[config.mk]
export PLATFORM = ihp-sg13g2
export DESIGN_NAME = dmem_arbiter
export DESIGN_NICKNAME = d
export VERILOG_FILES = /design/src/rtl/dmem_arb_pkg.sv /design/src/rtl/dmem_arb_grant.sv /design/src/rtl/dmem_arbiter.sv
export SDC_FILE = /design/constraint.sdc
export NUM_CORES = 1
export LEC_CHECK = 0
export ABC_AREA = 1
export BUFFER_PORTS_ARGS = -buffer_cell sg13g2_buf_2
export CAP_MARGIN = 5
export CORE_UTILIZATION = 30
export CTS_BUF_LIST = sg13g2_buf_4 sg13g2_buf_8
export CTS_CLUSTER_DIAMETER = 150
export DETAILED_ROUTE_END_ITERATION = 10
export PLACE_DENSITY_LB_ADDON = 0.12
export SYNTH_ARGS = -nofsm -noshare
export SYNTH_HDL_FRONTEND = slang
export SYNTH_SLANG_ARGS = --single-unit
[constraint.sdc]
create_clock -name clk -period 1.2 [get_ports clk]
set_input_delay 0.12 -clock clk [delete_from_list [all_inputs] [get_ports clk]]
set_output_delay 0.12 -clock clk [all_outputs]
set_load 0.02 [all_outputs]
[src/rtl/dmem_arb_pkg.sv]
// dmem_arb_pkg: shared types and constants for the data-memory arbiter.
//   dmem_arb_state_t : sequencer states (IDLE, ISSUE, WAIT, RESP)
//   PORT_CORE/PORT_DBG : requester port indices
//   MEM_AW_DEFAULT   : byte-address bits backed by data_mem (1 KiB)
package dmem_arb_pkg;

  typedef enum logic [1:0] {
    IDLE  = 2'd0,
    ISSUE = 2'd1,
    WAIT  = 2'd2,
    RESP  = 2'd3
  } dmem_arb_state_t;

  localparam int unsigned PORT_CORE      = 0;
  localparam int unsigned PORT_DBG       = 1;
  localparam int unsigned MEM_AW_DEFAULT = 10;

endpackage

[src/rtl/dmem_arb_grant.sv]
// dmem_arb_grant: winner select between the two request ports.
//   clk_i, rst_ni : clock, asynchronous active-low reset (RR pointer only)
//   req_i[1:0]    : request valids, bit N = port N
//   accept_i      : a request is accepted this cycle (pointer update strobe)
//   gnt_o         : winning port index (meaningful only when req_i != 0)
// Build option: DMEM_ARB_RR_EN selects round-robin on simultaneous requests;
// without it port 0 always has priority and no pointer flop exists.
module dmem_arb_grant (
  input  logic       clk_i,
  input  logic       rst_ni,
  input  logic [1:0] req_i,
  input  logic       accept_i,
  output logic       gnt_o
);

`ifdef DMEM_ARB_RR_EN
  // ptr_q holds the port granted last; reset to 1 so port 0 wins first.
  logic ptr_q, ptr_d;

  always_comb begin
    gnt_o = 1'b0;
    if (req_i == 2'b11) begin
      gnt_o = ~ptr_q;
    end else begin
      gnt_o = ~req_i[0];
    end
    ptr_d = accept_i ? gnt_o : ptr_q;
  end

  always_ff @(posedge clk_i or negedge rst_ni) begin
    if (!rst_ni) begin
      ptr_q <= 1'b1;
    end else begin
      ptr_q <= ptr_d;
    end
  end
`else
  logic unused_rr;
  assign unused_rr = ^{clk_i, rst_ni, accept_i, req_i[1]};

  always_comb begin
    gnt_o = ~req_i[0];
  end
`endif

endmodule

[src/rtl/dmem_arbiter.sv]
// dmem_arbiter: two-port arbiter/sequencer in front of single-ported data_mem.
//   Port 0 (core LSU) and port 1 (debug/loader): valid/ready request channel
//   (we, addr, wdata) and valid/ready response channel (rdata, err).
//   mem_read/mem_write/mem_addr/mem_wdata : registered drive to data_mem
//   mem_rdata : data_mem registered read data (1-cycle latency)
// One transaction in flight: IDLE -> ISSUE -> WAIT -> RESP -> IDLE, or
// IDLE -> RESP directly for out-of-range addresses (no memory strobe).
// req_ready is the only combinational output.
// Build option: DMEM_ARB_RR_EN (round-robin arbitration, see dmem_arb_grant).
module dmem_arbiter
  import dmem_arb_pkg::*;
#(
  parameter int unsigned DATA_W = 32,
  parameter int unsigned ADDR_W = 32,
  parameter int unsigned MEM_AW = MEM_AW_DEFAULT
) (
  input  logic              clk,
  input  logic              rst_n,
  input  logic              p0_req_valid,
  output logic              p0_req_ready,
  input  logic              p0_req_we,
  input  logic [ADDR_W-1:0] p0_req_addr,
  input  logic [DATA_W-1:0] p0_req_wdata,
  output logic              p0_rsp_valid,
  input  logic              p0_rsp_ready,
  output logic [DATA_W-1:0] p0_rsp_rdata,
  output logic              p0_rsp_err,
  input  logic              p1_req_valid,
  output logic              p1_req_ready,
  input  logic              p1_req_we,
  input  logic [ADDR_W-1:0] p1_req_addr,
  input  logic [DATA_W-1:0] p1_req_wdata,
  output logic              p1_rsp_valid,
  input  logic              p1_rsp_ready,
  output logic [DATA_W-1:0] p1_rsp_rdata,
  output logic              p1_rsp_err,
  output logic              mem_read,
  output logic              mem_write,
  output logic [ADDR_W-1:0] mem_addr,
  output logic [DATA_W-1:0] mem_wdata,
  input  logic [DATA_W-1:0] mem_rdata
);

  dmem_arb_state_t state_q, state_d;
  logic              gnt_q, gnt_d;
  logic              we_q, we_d;
  logic              err_q, err_d;
  logic [DATA_W-1:0] rdata_q, rdata_d;
  logic              mem_read_q, mem_read_d;
  logic              mem_write_q, mem_write_d;
  logic [ADDR_W-1:0] mem_addr_q, mem_addr_d;
  logic [DATA_W-1:0] mem_wdata_q, mem_wdata_d;

  logic [1:0]        req_v;
  logic              win;
  logic              accept;
  logic              sel_we;
  logic [ADDR_W-1:0] sel_addr;
  logic [DATA_W-1:0] sel_wdata;
  logic              range_err;
  logic              rsp_fire;

  assign req_v  = {p1_req_valid, p0_req_valid};
  assign accept = (state_q == IDLE) && (req_v != 2'b00);

  dmem_arb_grant u_grant (
    .clk_i    (clk),
    .rst_ni   (rst_n),
    .req_i    (req_v),
    .accept_i (accept),
    .gnt_o    (win)
  );

  assign p0_req_ready = accept && (win == 1'(PORT_CORE));
  assign p1_req_ready = accept && (win == 1'(PORT_DBG));

  assign sel_we    = win ? p1_req_we    : p0_req_we;
  assign sel_addr  = win ? p1_req_addr  : p0_req_addr;
  assign sel_wdata = win ? p1_req_wdata : p0_req_wdata;
  assign range_err = |sel_addr[ADDR_W-1:MEM_AW];

  assign rsp_fire = (state_q == RESP) && (gnt_q ? p1_rsp_ready : p0_rsp_ready);

  // Strobes are computed one state early so the memory drive is a plain flop
  // output that is high exactly during ISSUE.
  always_comb begin
    state_d     = state_q;
    gnt_d       = gnt_q;
    we_d        = we_q;
    err_d       = err_q;
    rdata_d     = rdata_q;
    mem_read_d  = 1'b0;
    mem_write_d = 1'b0;
    mem_addr_d  = mem_addr_q;
    mem_wdata_d = mem_wdata_q;
    unique case (state_q)
      IDLE: begin
        if (accept) begin
          gnt_d   = win;
          we_d    = sel_we;
          err_d   = range_err;
          rdata_d = '0;
          if (range_err) begin
            state_d = RESP;
          end else begin
            state_d     = ISSUE;
            mem_read_d  = ~sel_we;
            mem_write_d = sel_we;
            mem_addr_d  = sel_addr;
            mem_wdata_d = sel_wdata;
          end
        end
      end
      ISSUE: state_d = WAIT;
      WAIT: begin
        rdata_d = we_q ? '0 : mem_rdata;
        state_d = RESP;
      end
      RESP: begin
        if (rsp_fire) begin
          state_d = IDLE;
        end
      end
      default: state_d = IDLE;
    endcase
  end

  always_ff @(posedge clk or negedge rst_n) begin
    if (!rst_n) begin
      state_q     <= IDLE;
      gnt_q       <= 1'b0;
      we_q        <= 1'b0;
      err_q       <= 1'b0;
      rdata_q     <= '0;
      mem_read_q  <= 1'b0;
      mem_write_q <= 1'b0;
      mem_addr_q  <= '0;
      mem_wdata_q <= '0;
    end else begin
      state_q     <= state_d;
      gnt_q       <= gnt_d;
      we_q        <= we_d;
      err_q       <= err_d;
      rdata_q     <= rdata_d;
      mem_read_q  <= mem_read_d;
      mem_write_q <= mem_write_d;
      mem_addr_q  <= mem_addr_d;
      mem_wdata_q <= mem_wdata_d;
    end
  end

  assign mem_read  = mem_read_q;
  assign mem_write = mem_write_q;
  assign mem_addr  = mem_addr_q;
  assign mem_wdata = mem_wdata_q;

  assign p0_rsp_valid = (state_q == RESP) && (gnt_q == 1'(PORT_CORE));
  assign p1_rsp_valid = (state_q == RESP) && (gnt_q == 1'(PORT_DBG));
  assign p0_rsp_rdata = p0_rsp_valid ? rdata_q : '0;
  assign p1_rsp_rdata = p1_rsp_valid ? rdata_q : '0;
  assign p0_rsp_err   = p0_rsp_valid && err_q;
  assign p1_rsp_err   = p1_rsp_valid && err_q;

endmodule

==> metrics.md, run 1 <==
| Metric | Value |
|---|---|
| Status | complete, but fails checks |
| Failing checks | max-fanout violations |
| Critical Path Source | state_q[0]$_DFFE_PN0P_ |
| Cell Area, Placed | around 0.014 mm² |
| Max Clock Skew | 2.11 ps |
| Initial cell density of the core | 0.307 |
| VDD IR-drop max | 9.16 mV |
| R2r startpoint | state_q[0]$_DFFE_PN0P_ |
| # DRC | 0 |
| Clock Sinks | 103 |
| Max-Slew Margin vs Limit | 0.911 |
| Metal4 Routed Length | about 80 µm |
| Critical Path RT | 1080 ps |
| Hold WC Path Type | primary input to register |
| Post-route design area | ~0.014 mm² |
| Worst-path clk slew | 30 ps |
| Mapped cell area | 0.0103 mm² |
| Hold depth | 3 |
| Vias in the first global route | slightly below 6000 |
| FF-to-FF path depth | 9 |
| Area contributors post-synth | dfrbpq_1 (49%), nand2_1 (8.7%), mux2_1 (7.6%) |
| Highest routed layer | Metal5 |
| Fin crit share | 0.928 |
| Cell accounting for the most synthesized area | dfrbpq_1 |
| Iter 0 DRT Violations | 150 |
| Final Max Tran Viols | 0 |
| Synth cell types | 22 |
| Clock insertion delay at the later pin of the skew report | about 240 ps |
| Slew @ Worst Pin | roughly 220 ps |
| Initial antenna violation count | 0 |
| Final Hold Vio Count | 0 |
| Synth warnings | 1 |
| HPWL after DPL | approximately 23000 µm |
| Detailed-route wire length per cell | about 26 µm |
| WL final | around 27000 µm |
| Top cell type's share of synthesized area | 0.490 |
| Metal3 WL | 14100 µm |
| Pre-Repair DR Iteration Count | 4 |
| Total number of vias | ~5300 |
| Vias per cell | between 4 and 5 |
| Synthesized flop and latch total | ~100 |
| Mean Syn Cell Area | roughly 15 µm² |
| IO Port Bufs | ~300 |
| Max Freq | 898 MHz |
| Site Rows | 48 |
| Boundary Pins | 304 |
| Area delta synth->final | 37.9% |
| Tap Count | 0 |
| Commonest non-fill, non-tap cells in the layout | buf_2 (334), nand2_1 (122), inv_1 (105), dfrbpq_1 (101), nor2_1 (77) |
| Power per cell area | 721 mW/mm² |
| Sequential cell area fraction in the yosys report | 0.490 |
| Share of cells above drive strength 1 | 0.424 |
| Metal2 wire length | 13200 µm |
| Nature of the critical path startpoint | register |
| Critical Path Sink Type | output pin |
| GPL Wtd Cong | between 0.6 and 0.7 |
| CTS Buffer Depth | 2 |
| CTS H-tree lvls | 4 |
| Final Critical Period | around 1100 ps |
| Core area | approximately 0.034 mm² |
| TritonCTS clock tree | done |
| Grt ovf | 0 |
| WP data arrival | 990 ps |
| Syn_nets | about 840 |
| Max-fanout violation count | 1 |
| Chip height | about 220 µm |
| First-pass GRT wire length | a little over 40000 µm |
| GRT Resource Usage Total | 0.0748 |
| Kind of critical path | register to output pin |
| Syn Inst Count | 668 |
| Crit-path max FO | 3 |
| Hold-fix buffers, CTS | 0 |
| Die Area | a little under 0.05 mm² |
| Filler cells | approximately 2200 |
| Setup violations, final | 0 |
| Antenna viol nets, final | 0 |
| Clock buffer count from CTS | 17 |
| Maxcap violations | 0 |
| Setup TNS | 0 ps |
| Worst hold path startpoint | mem_rdata[21] |
| Die X | roughly 220 µm |
| Root buf cell | buf_8 |
| Largest net degree at the start of global routing | 17 |
| Final net count | roughly 1200 |
| Most common cell after layout, fill and taps aside | buf_2 |
| RSZ-0062 raised after global routing | no |
| Pleak | ~1300 nW |
| Ant. Diodes | 0 |
[synthesized netlist by cell type (all sizes together)]
library cell	number
nand4	42
a22oi	1
nand2	169
inv	99
nor3	1
a21oi	2
dfrbpq	103
nor2	84
nand2b	6
nor2b	23
o21ai	45
nand3	4
buf	46
mux2	43
[repair_timing]
action | in CTS | in global routing
endpoints found under the setup margin | 64 | 163
pin swaps | 0 | 7
resized for setup | 9 | 21
setup buffers | 4 | 3
[area by class of cell]
cell class                 instances  area (µm²)  share of cell area
sequential                       103        5050               0.355
timing repair buffer             411        4120               0.290
multi-input combinational        420        4030               0.284
inverter                          99         562              0.0396
clock buffer                      17         401              0.0282
clock inverter                     9        49.0             0.00345
[layer usage]
metal / vias to the layer above / GRT usage
Metal1: 2936 / -
Metal2: 2328 / 0.162
Metal3: 12 / 0.139
Metal4: 4 / 0
Metal5: - / 0
[worst max-delay path, stage by stage (launching register included)]
cell and delay, ps:
dfrbpq_2 190, nor2_2 80, inv_1 70, a21oi_2 80, buf_4 110, nand2_1 80
inv_1 40, buf_2 100
[stage by stage]
stage | hold slack [ps] | power, W | std cells | setup slack, ps | utilization
after floorplan | 217 | 0.00704 | 668 | 57.4 | -
after global placement | 269 | 0.00824 | 1026 | -220 | 0.405
after detailed placement | 267 | 0.00825 | 1026 | -233 | 0.405
after CTS | 26.6 | 0.0103 | 1056 | 1.39 | 0.420
after global routing | 39.7 | 0.0108 | 1059 | 3.33 | 0.424
final | 56.3 | 0.0103 | 1059 | 86.9 | 0.424
[flip-flops by register name (all words and copies together), names as in the netlist]
| name | flops |
|---|---|
| state_q | 2 |
| mem_write | 1 |
| gnt_q | 1 |
| rdata_q | 32 |
| mem_read | 1 |
| we_q | 1 |
| mem_wdata | 32 |
| mem_addr | 32 |
| err_q | 1 |
[path summary, 6_finish.rpt]
| kind | end | slack (ps) |
|---|---|---|
| max | p1_req_ready | 90 |
| min | rdata_q[21]$_DFFE_PN0P_ | 60 |
| min reg2reg | mem_addr[16]$_DFFE_PN0P_ | 270 |
| max reg2reg | mem_wdata[3]$_DFFE_PN0P_ | 120 |
| min in group asynchronous | mem_wdata[17]$_DFFE_PN0P_ | 160 |
| max in group asynchronous | rdata_q[27]$_DFFE_PN0P_ | 660 |
[cells by family after synthesis]
family	after synthesis	share of synthesized area
multiplexers	43	0.0757
AND/OR/NAND/NOR	329	0.270
flip-flops	103	0.490
AO/OA/AOI/OAI	48	0.0424
buffers and inverters	145	0.122
[report_power, final]
| part | switching, W | internal (W) |
|---|---|---|
| clock network | 0.000866 | 0.00106 |
| registers | 0.000174 | 0.00546 |
| logic | 0.00158 | 0.00112 |
No activity file was read; power rests on OpenSTA's default activity.
==> run 2: changes to the inputs <==
--- a/config.mk
+++ b/config.mk
@@ -8,7 +8,7 @@
 export ABC_AREA = 1
 export BUFFER_PORTS_ARGS = -buffer_cell sg13g2_buf_2
 export CAP_MARGIN = 5
-export CORE_UTILIZATION = 30
+export CORE_UTILIZATION = 45
 export CTS_BUF_LIST = sg13g2_buf_4 sg13g2_buf_8
 export CTS_CLUSTER_DIAMETER = 150
 export DETAILED_ROUTE_END_ITERATION = 10
@@ -16,3 +16,4 @@
 export SYNTH_ARGS = -nofsm -noshare
 export SYNTH_HDL_FRONTEND = slang
 export SYNTH_SLANG_ARGS = --single-unit
+export TNS_END_PERCENT = 1
==> constraint.sdc (replaced) <==
create_clock -name clk -period 1.3 [get_ports clk]
set_input_delay 0.13 -clock clk [delete_from_list [all_inputs] [get_ports clk]]
set_output_delay 0.13 -clock clk [all_outputs]
set_load 0.02 [all_outputs]
==> run 2 against run 1 <==
Highest routed layer is now Metal4. Via count unchanged. Die area down 28%. Sequential power down 7.6%. Core utilization up 21 points. The flow still finishes with violations (max-fanout violations). Critical path depth down 1. First-iteration DRC count up 72%. Clock skew up 2.2 ps. Combinational power down 16%.
==> metrics.md, run 2 (synthesized netlist as in run 1, its figures left out) <==
| Metric | Value |
|---|---|
| Critical path cell sequence | nand2_2, nor2_2, inv_2, buf_2, nor2_1, buf_2 |
| Logic pwr share | 0.246 |
| Failing checks | max-fanout violations |
| Share of cells above drive strength 1 | 0.409 |
| Slowest-stage cell, CP | dfrbpq_1 |
| Initial cell density of the core | 0.464 |
| Status | complete, but fails checks |
| GPL Wtd Cong | ~0.62 |
| Kind of critical path | register to output pin |
| CTS Buffer Depth | 2 |
| Max Freq | roughly 840 MHz |
| Clock network fraction of total power | 0.190 |
| Critical Path Sink Type | output pin |
| Placed insts | 1032 |
| Pre-Repair DR Iteration Count | 4 |
| Site Rows | 39 |
| # Post-CTS Setup Buffers | 0 |
| Final core utilization | 0.631 |
| Slew @ Worst Pin | 265 ps |
| WP data arrival | approximately 1100 ps |
| Power per cell area | ~660 mW/mm² |
| Antenna viol nets, final | 0 |
| Setup violations, final | 0 |
| Final Max Tran Viols | 0 |
| Iter 0 DRT Violations | around 260 |
| Total number of vias | 5280 |
| Most numerous cell on the critical path | buf_2 |
| Most common cell after layout, fill and taps aside | buf_2 |
| Fin crit share | 0.913 |
| Die Area | ~0.035 mm² |
| CTS H-tree lvls | 4 |
| Sequential power share | 0.564 |
| Net Sw Frac | 0.252 |
| TritonCTS clock tree | done |
| Largest net degree at the start of global routing | 17 |
| Crit-path max FO | 8 |
| WL final | approximately 25000 µm |
| Chip height | 186 µm |
| Buf/Inv on CP | 3 |
| Max-Slew Margin vs Limit | 0.894 |
| PnR Total Power | 0.00925 W |
| Pleak | ~600 nW |
| Critical Path RT | between 1000 and 1500 ps |
| Max stage delay on crit path | ~220 ps |
| Tap Count | 0 |
| HPWL after DPL | between 20000 and 25000 µm |
| Core area | between 0.02 and 0.025 mm² |
| Root buf cell | buf_8 |
| Final Hold Vio Count | 0 |
| Nature of the critical path startpoint | register |
| Clock Sinks | 103 |
| Clock insertion delay at the later pin of the skew report | between 200 and 250 ps |
| First-pass GRT wire length | 38100 µm |
| Worst-path clk slew | about 30 ps |
| Vias per cell | roughly 5 |
| Area delta synth->final | 36.0% |
| Detailed-route wire length per cell | 24.1 µm |
| GRT Resource Usage Total | 0.0955 |
| Commonest non-fill, non-tap cells in the layout | buf_2 (333), nand2_1 (123), inv_1 (105), dfrbpq_1 (103), nor2_1 (78) |
| Initial antenna violation count | 0 |
| Vias in the first global route | 5731 |
| IO Port Bufs | around 300 |
| Hold WC Path Type | primary input to register |
| Family with the most delay on the worst path | buffers and inverters |
| Grt ovf | 0 |
| Ant. Diodes | 0 |
| Psw | ~0.0023 W |
| Finished Layout Cells | roughly 1100 |
| # DRC | 0 |
| VDD IR-drop max | between 50 and 60 mV |
| Int Power | ~0.0069 W |
| Maxcap violations | 0 |
| Max-fanout violation count | 1 |
| Die X | approximately 190 µm |
| Max Clock Skew | 4.34 ps |
| Final Critical Period | ~1200 ps |
| Final net count | ~1200 |
| Hold-fix buffers, CTS | 0 |
| Clock buffer count from CTS | 17 |
| Boundary Pins | 304 |
[run 2: path summary, 6_finish.rpt]
kind	start	to	slack, ps	cells after the start
worst max-delay path	state_q[1]$_DFFE_PN0P_	p1_rsp_rdata[17]	110	6
worst min-delay path	mem_rdata[5]	rdata_q[5]$_DFFE_PN0P_	80	3
worst max register to register	state_q[0]$_DFFE_PN0P_	rdata_q[31]$_DFFE_PN0P_	140	7
worst min register to register	mem_addr[27]$_DFFE_PN0P_	mem_addr[27]$_DFFE_PN0P_	270	1
max in group asynchronous	rst_n	state_q[0]$_DFFE_PN0P_	530	4
min in group asynchronous	rst_n	mem_wdata[20]$_DFFE_PN0P_	120	1
[run 2: what timing repair did]
action	4_1_cts	5_1_grt
setup endpoints to repair	26	67
hold endpoints to repair	0	0
gates resized for setup	3	10
[run 2: stage by stage]
step | hold slack (ps) | setup slack (ps) | cell area [µm²] | TNS, ps
after floorplan | 227 | 147 | 10300 | 0
after global placement | 265 | -131 | 13500 | -7130
after detailed placement | 266 | -148 | 13500 | -8140
after CTS | 57.2 | 8.71 | 14000 | 0
after global routing | 56.3 | -2.49 | 14000 | -2.49
final | 75.8 | 113 | 14000 | 0
[run 2: layout make-up]
cell class / instances / area [µm²]
inverters: 99 / 555
clock buffers: 17 / 401
fillers: 1207 / 8200
repair buffers: 410 / 3950
multi-input cells: 420 / 4020
clock inverters: 9 / 49.0
flip-flops and latches: 103 / 5050
[run 2: metal layers]
metal	up-vias	GRT usage	routed length, µm
Metal5	-	0	0
Metal4	0	0	545
Metal3	63	0.165	12200
Metal2	2279	0.222	12700
Metal1	2938	-	-
[run 2: power by group through the flow]
stage | Sequential [W] | Combinational, W | Clock [W]
after floorplan | 0.00520 | 0.00130 | 0
final | 0.00521 | 0.00227 | 0.00176
after global placement | 0.00524 | 0.00222 | 0
after detailed placement | 0.00525 | 0.00225 | 0
after global routing | 0.00525 | 0.00252 | 0.00192
after CTS | 0.00520 | 0.00226 | 0.00181
[run 2: tightest hold or removal path, cell delays in order]
cell and delay (ps):
buf_2 60, inv_1 30, o21ai_1 50
==> run 3: changes to the inputs <==
--- a/config.mk
+++ b/config.mk
@@ -13,6 +13,7 @@
 export CTS_CLUSTER_DIAMETER = 150
 export DETAILED_ROUTE_END_ITERATION = 10
 export PLACE_DENSITY_LB_ADDON = 0.12
+export SETUP_SLACK_MARGIN = 0.4
 export SYNTH_ARGS = -nofsm -noshare
 export SYNTH_HDL_FRONTEND = slang
 export SYNTH_SLANG_ARGS = --single-unit
==> run 3 against run 2 <==
The flow still finishes with violations (max-fanout violations). Setup slack got worse by 18 ps. Register-to-register slack worse by 40 ps. Sequential cell count is the same. Non-clock buffer count is 23 higher. Routed wire length rose by 2.7%. Clock-buffer cell count is the same. Final cell count up 2.2%. Critical path type is now register to register. Critical endpoint is now mem_wdata[11]$_DFFE_PN0P_.
==> metrics.md, run 3 (synthesized netlist as in run 1, its figures left out) <==
| Metric | Value |
|---|---|
| Iter 0 DRT Violations | 279 |
| Critical path cell sequence | nor2_2, buf_1, inv_2, a21oi_2, buf_8, buf_16, nand3_1, buf_4, buf_16, buf_2, nand2_2, nand2_1 |
| # DRC | 0 |
| Stages on worst setup path | 12 |
| Tap Count | 0 |
| GRT Resource Usage Total | 0.0983 |
| Worst-path clk slew | roughly 30 ps |
| Final Hold Vio Count | 0 |
| Slowest-stage cell, CP | dfrbpq_2 |
| Slew @ Worst Pin | around 270 ps |
| Setup violations, final | 0 |
| Pre-Repair DR Iteration Count | 5 |
| Worst hold path startpoint | mem_rdata[5] |
| Fin crit share | 0.927 |
| R2r startpoint | state_q[0]$_DFFE_PN0P_ |
| VDD IR-drop max | about 17 mV |
| FF-to-FF path depth | 12 |
| Kind of critical path | register to register |
| Final net count | roughly 1200 |
| RSZ-0062 raised after global routing | yes |
| Root buf cell | buf_8 |
| Critical Path RT | 1410 ps |
| Most common cell after layout, fill and taps aside | buf_2 |
| Grt ovf | 0 |
| Setup TNS | 0 ps |
| Max Clock Skew | approximately 3.8 ps |
| Hold WC Path Type | primary input to register |
| Core area | approximately 0.022 mm² |
| Final Critical Period | roughly 1200 ps |
| Maxcap violations | 0 |
| Die Area | around 0.035 mm² |
| Clock insertion delay at the later pin of the skew report | 230 ps |
| Placed insts | roughly 1000 |
| CTS Buffer Depth | 2 |
| Setup WS pre-CTS | -148 ps |
| R2R Setup Slk | 100 ps |
| Crit-path max FO | 6 |
| Finished Layout Cells | 1081 |
| CTS H-tree lvls | 4 |
| Total number of vias | ~5400 |
| Vias in the first global route | 5868 |
| Boundary Pins | between 300 and 400 |
| Largest net degree at the start of global routing | 17 |
| Hold depth | 3 |
| Power per cell area | 649 mW/mm² |
| Max-Slew Margin vs Limit | 0.892 |
| IO Port Bufs | 303 |
| GPL Wtd Cong | a little over 0.6 |
| Setup crit end | mem_wdata[11]$_DFFE_PN0P_ |
| WL final | 26100 µm |
| Final core utilization | 0.657 |
| PnR Total Power | approximately 0.0095 W |
| Worst setup margin | around 95 ps |
| Vias per cell | roughly 5.0 |
| Commonest non-fill, non-tap cells in the layout | buf_2 (329), nand2_1 (119), inv_1 (103), dfrbpq_1 (101), nor2_1 (78) |
| Die X | 186 µm |
| Worst flop-to-flop path endpoint | mem_wdata[11]$_DFFE_PN0P_ |
| Ant. Diodes | 0 |
| Buf/Inv on CP | 7 |
| Clock buffer count from CTS | 17 |
| First-pass GRT wire length | about 40000 µm |
| TritonCTS clock tree | done |
| Hold-fix buffers, CTS | 0 |
| Detailed-route wire length per cell | 24.2 µm |
| Chip height | roughly 190 µm |
| Nature of the critical path startpoint | register |
| Final Max Tran Viols | 0 |
| Max stage delay on crit path | about 200 ps |
| Initial cell density of the core | 0.464 |
| Most numerous cell on the critical path | buf_16 |
| Clock Sinks | 103 |
| Failing checks | max-fanout violations |
| Antenna viol nets, final | 0 |
| Critical Path Sink Type | register |
| Initial antenna violation count | 0 |
| Family with the most delay on the worst path | buffers and inverters |
| Share of cells above drive strength 1 | 0.415 |
| Pleak | ~580 nW |
| WP data arrival | between 1000 and 1500 ps |
| Max Freq | 830 MHz |
| Max-fanout violation count | 1 |
| Area delta synth->final | 41.7% |
| Status | complete, but fails checks |
| Critical Path Source | state_q[0]$_DFFE_PN0P_ |
| Site Rows | 39 |
| HPWL after DPL | 21600 µm |
==> run 3: routing by layer <==
layer	up-vias	wire, µm	global-route usage
Metal4	0	552	0.00194
Metal2	2372	13200	0.231
Metal3	81	12400	0.167
Metal1	2986	-	-
Metal5	-	0	0
==> run 3: repair_timing <==
action                                  4_1_cts  5_1_grt
resized for setup                            50        2
gates cloned                                  0        0
pin swaps                                     8        1
endpoints found under the setup margin      172      173
setup buffers                                21        2
==> run 3: cell type report <==
class                      count  area, µm²
multi-input combinational    420       4040
clock inverter                 9       49.0
sequential                   103       5050
fill                        1163       7620
clock buffer                  17        401
timing repair buffer         433       4500
inverter                      99        566
==> run 3: how the worst min path moves through the flow <==
stage	slack, ps	endpoint
detailed placement	270	mem_addr[16]$_DFFE_PN0P_
floorplan	230	err_q$_DFFE_PN0P_
finish	70	rdata_q[5]$_DFFE_PN0P_
global route	60	rdata_q[5]$_DFFE_PN0P_
global placement	260	mem_addr[20]$_DFFE_PN0P_
CTS	60	rdata_q[0]$_DFFE_PN0P_
==> run 3: where the power goes <==
group / switching [W] / internal (W)
sequential: 0.000178 / 0.00504
clock: 0.000786 / 0.000975
combinational: 0.00144 / 0.00107
==> run 3: worst min-delay path, stage by stage <==
cell,delay [ps]
buf_2,60
inv_1,30
o21ai_1,50
==> run 3: per-stage QoR <==
step,cell area [µm²],hold slack [ps]
final,14600,74.4
after global placement,13500,265
after CTS,14600,57.2
after detailed placement,13500,266
after global routing,14600,56.3
after floorplan,10300,227
